File: src/rtl/orv64_cache_noc_slv_demux_pkg.sv
// Shared types and defaults for the ORV64 cache-side NOC demux: request/response
// payloads broadcast to targets, and the target index type.
package orv64_cache_noc_slv_demux_pkg;

  localparam int ORV64_CNOC_N_TGT           = 2;
  localparam int ORV64_CNOC_MAX_OUTSTANDING = 4;

  localparam int ORV64_PADDR_W = 40;
  localparam int ORV64_TID_W   = 8;
  localparam int ORV64_DATA_W  = 64;

  typedef struct packed {
    logic [ORV64_PADDR_W-1:0] req_paddr;
    logic [ORV64_TID_W-1:0]   req_tid;
    logic [3:0]               req_type;
    logic [ORV64_DATA_W/8-1:0] req_mask;
    logic [ORV64_DATA_W-1:0]  req_data;
  } cpu_cache_if_req_t;

  typedef struct packed {
    logic [ORV64_TID_W-1:0]  resp_tid;
    logic [1:0]              resp_type;
    logic [ORV64_DATA_W-1:0] resp_data;
  } cpu_cache_if_resp_t;

  typedef logic [$clog2(ORV64_CNOC_N_TGT)-1:0] orv64_cnoc_tgt_idx_t;

endpackage

File: src/rtl/orv64_cache_noc_resp_skid.sv
// One-entry response register between a target and the merge arbiter; accepts a
// new entry in the same cycle the held one drains, so throughput stays at 1/cycle.
module orv64_cache_noc_resp_skid
  import orv64_cache_noc_slv_demux_pkg::*;
(
  input  logic               clk,
  input  logic               rstn,
  input  logic               in_valid,
  input  cpu_cache_if_resp_t in_data,
  output logic               in_ready,
  output logic               out_valid,
  output cpu_cache_if_resp_t out_data,
  input  logic               out_ready
);

  logic               vld;
  cpu_cache_if_resp_t data;

  assign in_ready  = ~vld | out_ready;
  assign out_valid = vld;
  assign out_data  = data;

  // NOTE: state registers use non-blocking assignments so every flop samples pre-edge values.
  always_ff @(posedge clk or negedge rstn) begin
    if (!rstn)         vld <= 1'b0;
    else if (in_ready) vld <= in_valid;
  end

  // NOTE: the payload register has no reset; it is only observed while vld is set.
  always_ff @(posedge clk) begin
    if (in_valid && in_ready) data <= in_data;
  end

endmodule

File: src/rtl/orv64_cache_noc_slv_demux.sv
// Steers CPU-NOC requests to N_TGT targets by paddr decode, bounds outstanding
// requests per target, and round-robin merges responses. Define
// ORV64_CACHE_NOC_ORDER_EN to also block requests while another target is busy.
module orv64_cache_noc_slv_demux
  import orv64_cache_noc_slv_demux_pkg::*;
#(
  parameter int N_TGT           = ORV64_CNOC_N_TGT,
  parameter int TGT_SEL_LSB     = 6,
  parameter int MAX_OUTSTANDING = ORV64_CNOC_MAX_OUTSTANDING
) (
  input  logic                           clk,
  input  logic                           rstn,
  input  logic                           cache_if_req_valid,
  input  cpu_cache_if_req_t              cache_if_req,
  output logic                           cache_if_req_ready,
  output logic                           cache_if_resp_valid,
  output cpu_cache_if_resp_t             cache_if_resp,
  input  logic                           cache_if_resp_ready,
  output logic [N_TGT-1:0]               tgt_req_valid,
  output cpu_cache_if_req_t [N_TGT-1:0]  tgt_req,
  input  logic [N_TGT-1:0]               tgt_req_ready,
  input  logic [N_TGT-1:0]               tgt_resp_valid,
  input  cpu_cache_if_resp_t [N_TGT-1:0] tgt_resp,
  output logic [N_TGT-1:0]               tgt_resp_ready
);

  localparam int IDX_W = $clog2(N_TGT);
  localparam int OC_W  = $clog2(MAX_OUTSTANDING + 1);

  typedef logic [IDX_W-1:0] idx_t;

  idx_t               sel;
  logic               block;
  logic               other_busy;
  logic [N_TGT-1:0]   oc_nz;
  logic [N_TGT-1:0]   req_hs;
  logic [N_TGT-1:0]   resp_hs;
  logic [OC_W-1:0]    oc [N_TGT];

  logic [N_TGT-1:0]   skid_vld;
  logic [N_TGT-1:0]   skid_pop;
  cpu_cache_if_resp_t skid_data [N_TGT];

  idx_t rr_ptr, rr_pick, cand, grant, grant_q;
  logic grant_lock;

  // ---------------- request decode ----------------
  assign sel = cache_if_req.req_paddr[TGT_SEL_LSB +: IDX_W];

`ifdef ORV64_CACHE_NOC_ORDER_EN
  logic [N_TGT-1:0] sel_onehot;
  assign sel_onehot = N_TGT'(1) << sel;
  assign other_busy = |(oc_nz & ~sel_onehot);
`else
  assign other_busy = 1'b0;
`endif

  assign block              = (oc[sel] == OC_W'(MAX_OUTSTANDING)) | other_busy;
  assign cache_if_req_ready = tgt_req_ready[sel] & ~block;

  // NOTE: every output of a combinational block gets a default first, so no latch is inferred.
  always_comb begin
    tgt_req_valid      = '0;
    tgt_req_valid[sel] = cache_if_req_valid & ~block;
    for (int t = 0; t < N_TGT; t++) begin
      tgt_req[t] = cache_if_req;
      oc_nz[t]   = (oc[t] != '0);
    end
  end

  assign req_hs  = tgt_req_valid & tgt_req_ready;
  assign resp_hs = tgt_resp_valid & tgt_resp_ready;

  // Increment cannot overflow because block stops requests at the limit;
  // a stray response at zero is absorbed rather than wrapping.
  always_ff @(posedge clk or negedge rstn) begin
    if (!rstn) begin
      for (int t = 0; t < N_TGT; t++) oc[t] <= '0;
    end else begin
      for (int t = 0; t < N_TGT; t++) begin
        if (req_hs[t] && !resp_hs[t])                  oc[t] <= oc[t] + 1'b1;
        else if (!req_hs[t] && resp_hs[t] && oc_nz[t]) oc[t] <= oc[t] - 1'b1;
      end
    end
  end

  // ---------------- response skids ----------------
  for (genvar t = 0; t < N_TGT; t++) begin : g_skid
    assign skid_pop[t] = (grant == idx_t'(t)) & cache_if_resp_ready;

    orv64_cache_noc_resp_skid u_skid (
      .clk       (clk),
      .rstn      (rstn),
      .in_valid  (tgt_resp_valid[t]),
      .in_data   (tgt_resp[t]),
      .in_ready  (tgt_resp_ready[t]),
      .out_valid (skid_vld[t]),
      .out_data  (skid_data[t]),
      .out_ready (skid_pop[t])
    );
  end

  // ---------------- round-robin merge ----------------
  // Scan from the highest offset down so the entry closest to rr_ptr wins.
  always_comb begin
    rr_pick = rr_ptr;
    cand    = rr_ptr;
    for (int i = N_TGT - 1; i >= 0; i--) begin
      cand = rr_ptr + IDX_W'(i);
      if (skid_vld[cand]) rr_pick = cand;
    end
  end

  // A stalled grant is frozen so a later-arriving skid cannot swap the payload.
  assign grant               = grant_lock ? grant_q : rr_pick;
  assign cache_if_resp_valid = skid_vld[grant];
  assign cache_if_resp       = skid_data[grant];

  always_ff @(posedge clk or negedge rstn) begin
    if (!rstn) begin
      rr_ptr     <= '0;
      grant_q    <= '0;
      grant_lock <= 1'b0;
    end else begin
      grant_q    <= grant;
      grant_lock <= cache_if_resp_valid & ~cache_if_resp_ready;
      if (cache_if_resp_valid && cache_if_resp_ready) rr_ptr <= grant + 1'b1;
    end
  end

`ifndef SYNTHESIS
  resp_without_req : assert property (@(posedge clk) disable iff (!rstn)
    (resp_hs & ~oc_nz) == '0)
    else $error("orv64_cache_noc_slv_demux: response from target with no outstanding request");
`endif

endmodule

File: config.mk
export PLATFORM = ihp-sg13g2
export DESIGN_NAME = orv64_cache_noc_slv_demux
export DESIGN_NICKNAME = d
export VERILOG_FILES = /design/src/rtl/orv64_cache_noc_slv_demux_pkg.sv /design/src/rtl/orv64_cache_noc_resp_skid.sv /design/src/rtl/orv64_cache_noc_slv_demux.sv
export SDC_FILE = /design/constraint.sdc
export NUM_CORES = 1
export LEC_CHECK = 0
export BUFFER_PORTS_ARGS = -buffer_cell sg13g2_buf_2
export CORE_ASPECT_RATIO = 1.1
export CORE_UTILIZATION = 35
export DETAILED_ROUTE_END_ITERATION = 7
export PLACE_DENSITY_LB_ADDON = 0.08
export SYNTH_ARGS = -nofsm -noshare
export SYNTH_HDL_FRONTEND = slang
export SYNTH_SLANG_ARGS = --single-unit
export TNS_END_PERCENT = 10
File: constraint.sdc
create_clock -name clk -period 1.3 [get_ports clk]
set_input_delay 0.065 -clock clk [delete_from_list [all_inputs] [get_ports clk]]
set_output_delay 0.065 -clock clk [all_outputs]
set_load 0.005 [all_outputs]
* Word level (Yosys, flattened, before mapping)
Cells that the tools add are included.
Storage, ports and cells: register bits after elaboration 159, input port bits 280, logic and storage cells 85
Cells by class: add/subtract/negate cells 6, magnitude comparators 7, equality and inequality tests 1, multiplexer cells 23, bitwise logic cells 17, reductions and logical operators 18
Operators by type and width (number):
- $mux W74 | 3
- $mux W3 | 7
- $mux W1 | 12
- $logic_and A1 B1 Y1 | 10
- $lt A1 B2 Y1 const B | 4
- $add A3 B1 Y3 const B | 2
- $and A2 B2 Y2 | 3
- $reduce_bool A3 Y1 | 2
- $sub A3 B1 Y3 const B | 2
- $and A1 B1 Y1 | 5
- $not A1 Y1 | 5
- $ge A2 B2 Y1 const B | 2
- $logic_not A1 Y1 | 4
- $not A1 Y2 | 2
- $reduce_bool A2 Y1 | 2
- $eq A3 B3 Y1 const B | 1
- $add A1 B1 Y1 const B | 2
- $or A1 B1 Y1 | 2
- $demux W1 S1 | 1
- $ge A1 B1 Y1 const B | 1

* Longest topological paths before layout
depth in word-level cells 14, mapped depth 8

* Modules after synthesis
Synthesis repeated with hierarchy kept, for this count alone.
Second synthesis, totals: cells, all modules 729, area total of the unflattened synthesis 15251.8 µm²
By module, submodules not included:
- orv64_cache_noc_resp_skid | times used 2, cells an instance 161, area an instance 5363.4 µm²
- orv64_cache_noc_slv_demux | times used 1, cells an instance 407, area an instance 4525.1 µm²

* Worst setup path after synthesis
OpenSTA, ideal clock, no wires.
path kind register to register, start point reg oc[3] (netlist bit), end point reg oc[5] (netlist bit), library setup time 0.123 ns, data arrival time 0.908 ns, path slack 0.269 ns, cell stages (with the launch flop) 8, cell sequence dfrbpq_1 > buf_16 > nor2_2 > a21oi_2 > and3_2 > nor2b_2 > and4_1 > nor3_2
Between the ends: cells in the longest elaborated chain, start to end 12, elaborated cells on any way between the ends 18, classes of those cells add/sub: 2; eq/ne: 1; mux: 5; bitwise: 4; reduce/logical: 6
RTL lines:
- start: declaration | line orv64_cache_noc_slv_demux.sv:38 | logic [OC_W-1:0] oc [N_TGT];
- start signal: indexed assignment | line orv64_cache_noc_slv_demux.sv:81 | if (req_hs[t] && !resp_hs[t]) oc[t] <= oc[t] + 1'b1;
- start signal: indexed assignment | line orv64_cache_noc_slv_demux.sv:82 | else if (!req_hs[t] && resp_hs[t] && oc_nz[t]) oc[t] <= oc[t] - 1'b1;
- $mux W3 (not written as such) (3 in series) | line orv64_cache_noc_slv_demux.sv:58 | assign block = (oc[sel] == OC_W'(MAX_OUTSTANDING)) | other_busy;
- $eq A3 B3 Y1 | line orv64_cache_noc_slv_demux.sv:58
- $not A1 Y1 | line orv64_cache_noc_slv_demux.sv:64 | tgt_req_valid[sel] = cache_if_req_valid & ~block;
- $and A1 B1 Y1 | line orv64_cache_noc_slv_demux.sv:64
- $and A2 B2 Y2 (no source line)
- $and A2 B2 Y2 | line orv64_cache_noc_slv_demux.sv:71 | assign req_hs = tgt_req_valid & tgt_req_ready;
- $logic_not A1 Y1 | line orv64_cache_noc_slv_demux.sv:82
- $logic_and A1 B1 Y1 (2 in series) | line orv64_cache_noc_slv_demux.sv:82
- $reduce_bool A2 Y1 (no source line)
Several ways; a longest one is shown, not always the timed one. The select of a mux whose other input is x is not followed. A chain may end at the register's enable or synchronous reset.

==> impl.org <==
** Layout
- Net count reported at finish :: about 1400
- Share of layout cells above drive strength 1 :: 31.7%
- Most common library cell in the layout ignoring fill and taps :: buf_2
- Core Util, Final :: 49.3%
- Most used cells in the layout excluding fill and tap cells :: 246 x buf_2, 224 x mux2_1, 157 x dfrbpq_1
- Area of all placed cells without fillers :: between 0.02 and 0.025 sq mm
- Number of antenna repair diodes :: 0
- Syn-to-layout area delta :: 39.2%
- Counting the fill cells in the layout gives 2330.

** Pwr
- The worst-case IR drop observed on VDD is 11.0 mV.
- The design draws roughly 25 mW.
- Lkg Pwr :: 1550 nW
- Ratio of total power to cell area :: 1190 mW/mm^2

** Clock tree
- Buffers inserted during clock tree synthesis total 49.
- The cell sitting at the root of the clock tree is a buf_8.
- The H-tree generated during clock tree synthesis spans 5 levels.
- Count of clock tree sinks :: roughly 160
- Clock tree from TritonCTS :: done
- No sink is reached through more buffers than the 3 on the longest clock path.
- Clock-pin slew was measured on the worst setup and hold paths at 0.03 ns.
- Clock Latency Late Sink :: ~0.37 ns

** Critical path
- Crit start category :: flop
- The worst register-to-register path ends at oc[1]$_DFFE_PN0P_.
- The critical path is of the flop to output pin type.
- The startpoint identified for the worst register-to-register timing path is rr_ptr$_DFFE_PN0P_.
- In this run the worst setup path begins at g_skid[0].u_skid.out_valid$_DFFE_PN0P_.
- Critical path, cell by cell :: inv_1 -> a21oi_1 -> o21ai_1 -> buf_8 -> buf_16 -> buf_8 -> mux2_1 -> buf_2
- Reg-to-reg setup timing slack :: -0.02 ns
- Along the worst path, the maximum fanout reaches 7.
- STA puts the critical path data required time at 1.24 ns.
- The critical path ends at cache_if_resp[32].
- Critical Path Sink Type :: output pin
- Slowest CP cell :: dfrbpq_2
- Number of cell instances on the worst register-to-register path :: 10
- Arrival @ worst endpoint :: ~1.4 ns
- Dominant cell type by count on the critical path :: buf_8
- Largest stage delay on the critical path :: 0.20 ns

** Global routing
- For this run, the total global-route usage over all layers was measured as 7.80%.
- Metal3 global-route usage :: 12.4%
- Total overflow reported by the global router :: 0
- Metal4 routing resource usage after global routing :: 0.844%
- Entering global routing, the biggest net connects 17 pins.
- The number of global-route vias before repair came to 6622.
- The number of antenna violations at the first check in global routing was 0.
- The first global-routing pass estimated 51.6 mm of wire.
- After global routing, the most crowded layer is Metal2.
- Global routing used 18.6% of the available Metal2 tracks.

** Route
- Antenna violation net count after detailed routing :: 0
- Before antenna repair, the detailed router went through 4 iterations.
- Total routed wirelength :: roughly 36 mm
- Via count :: 5722
- The detailed router finished its first iteration with 174 violations.
- Detailed-route wire length per cell :: 32.6 um
- Summed over all nets, wire length on Metal3 after detailed routing comes to 16.1 mm.
- For this run, design rule violations remaining after detail routing come to 0.
- In the final routing, the length of wire on Metal2 measures 18.7 mm.
- Detailed routing placed a total of around 930 um of wire on Metal4.
- Mean number of vias per cell :: 5.22

** Timing
- The max-fanout violation count came to 1.
- Setup slack of the critical path after layout :: -0.173 ns
- Static timing analysis puts the maximum clock frequency at slightly below 0.7 GHz.
- The max-slew violation count was 0.
- Transition time at the pin with the least slew margin :: 0.237 ns
- Clock period minus worst slack :: 1.47 ns
- Setup repair after global routing could not meet its margin everywhere.
- Max Clock Skew :: 0.00447 ns
- Period Utilization, post-route :: 113%
- Number of failing hold endpoints at the final stage :: 0
- Setup violations remaining at the end of the flow were counted as between 70 and 80.
- After routing, the total negative slack on setup checks comes to -10.61 ns.
- Worst-case headroom to the max-slew limit :: 90.6%

** Min path
- The min-delay analysis places its worst path in the category input pin to flop.

** Floorplanning
- The die is 233 um wide.
- 608 I/O pins were placed.
- Area of the die :: 0.0587 sq mm
- In this run the standard cell core region covers approximately 0.043 sq mm.
- Starting Density :: 35.4%
- Vertical extent of the die :: 252 um
- Tapcells inserted :: 0
- Row generation in the floorplan step produced 57 rows.

** Yosys
- Sequential-to-total area share from yosys stat :: 51.8%
- In this run, synthesis produced a sequential element count of 159.
- Yosys cell types :: 29
- In this run the cell area of the synthesized design comes to 0.0150 sq mm.
- Count of synthesis-stage warnings from yosys :: 1
- In the synthesized netlist, the number of instances is 729.
- Main flop type after synthesis :: dfrbpq_1
- After synthesis, the mean cell area works out to 20.6 sq um.

** Placed design
- Routability-driven placement finished with a final weighted congestion of 0.566.
- Final HPWL DP :: 27.9 mm
- Post-Place Worst Slack :: 0.0492 ns
- Summing all placed instances gives a cell area of approximately 0.016 sq mm.
- The count of buffers added on input and output ports is between 200 and 250.

** Run status
- Failing checks :: max-fanout violations, negative setup slack
- Run status :: complete, but fails checks

** Job
- Reported max-cap violation count :: 0
==> state kept, by name (all words and copies together) (netlist names) <==
name / count
g_skid.u_skid.out_data: 148
oc: 6
grant_q: 1
rr_ptr: 1
g_skid.u_skid.out_valid: 2
grant_lock: 1
==> metal layers <==
| metal | vias up | share of wire [%] |
|---|---|---|
| Metal2 | 2623 | 52 |
| Metal1 | 2932 | - |
| Metal3 | 155 | 45 |
| Metal4 | 12 | 2.6 |
| Metal5 | - | 0.073 |
==> cells in the mapped netlist, types with 3 or more instances <==
master / instances / area (sq um)
buf_16: 3 / 136
o21ai_1: 9 / 81.6
mux2_1: 224 / 4060
nor2_2: 3 / 32.7
nand3_1: 3 / 27.2
buf_1: 250 / 1810
dfrbpq_1: 159 / 7790
nand2b_1: 4 / 36.3
nor2b_1: 3 / 27.2
a21oi_1: 6 / 54.4
nand2_1: 11 / 79.8
and4_1: 3 / 43.5
nor2b_2: 4 / 50.8
buf_8: 21 / 495
buf_4: 5 / 72.6
==> cell type report <==
| cell class | count | area [sq um] | share of cell area (%) |
|---|---|---|---|
| Clock inverter | 1 | 5.44 | 0.0260 |
| Timing Repair Buffer | 449 | 5830 | 27.8 |
| Clock buffer | 49 | 1500 | 7.18 |
| Sequential cell | 159 | 7790 | 37.2 |
| Inverter | 2 | 10.9 | 0.0520 |
| Tie cell | 148 | 1070 | 5.13 |
| Multi-Input combinational cell | 288 | 4720 | 22.5 |
==> worst min-delay path by stage <==
| stage | endpoint | cells past startpoint | from |
|---|---|---|---|
| floorplan | grant_lock$_DFF_PN0_ | 1 | cache_if_resp_ready |
| global placement | tgt_req[211] | 0 | cache_if_req[87] |
| detailed placement | tgt_req[211] | 0 | cache_if_req[87] |
| CTS | oc[3]$_DFFE_PN0P_ | 5 | tgt_req_ready[0] |
| global route | oc[3]$_DFFE_PN0P_ | 5 | tgt_req_ready[0] |
| finish | oc[3]$_DFFE_PN0P_ | 5 | tgt_req_ready[0] |
==> timing repair <==
item | CTS | global route
gates resized for setup | 23 | 15
endpoints found under the hold margin | 155 | 0
cloned | 0 | 0
setup buffers | 7 | 7
pin swaps | 1 | 2
hold buffers | 152 | 0
setup endpoints to repair | 75 | 98
==> critical path: cells and delay by family, from the launching register on <==
| kind | cells | cell delay [ns] |
|---|---|---|
| compound gates | 2 | 0.22 |
| buf+inv | 5 | 0.45 |
| flops | 1 | 0.20 |
| mux | 1 | 0.17 |
==> per-stage QoR <==
stage                     hold WS, ns  cells
after floorplan                 0.118    876
after global placement          0.130    880
after detailed placement        0.130    880
after CTS                      0.0692   1089
after global routing           0.0736   1096
final                           0.105   1096
==> cells by family (layout without fill, tap and decap cells) <==
| group | Yosys count | count (layout) | synth area share (%) |
|---|---|---|---|
| buffers and inverters | 281 | 501 | 16.8 |
| AOI/OAI and AO/OA | 21 | 21 | 1.43 |
| and+or+nand+nor | 43 | 43 | 2.90 |
| muxes | 224 | 224 | 27.0 |
| DFF | 159 | 159 | 51.8 |
| other | 1 | 148 | 0.0483 |
==> report_power, final <==
group / internal (mW) / switching [mW] / total [mW]
clock network: 3.65 / 1.65 / 5.29
registers: 9.92 / 0.865 / 10.8
logic: 5.97 / 2.94 / 8.91
total: 19.5 / 5.45 / 25.0
Note: power is estimated with default switching activity, not from simulation.
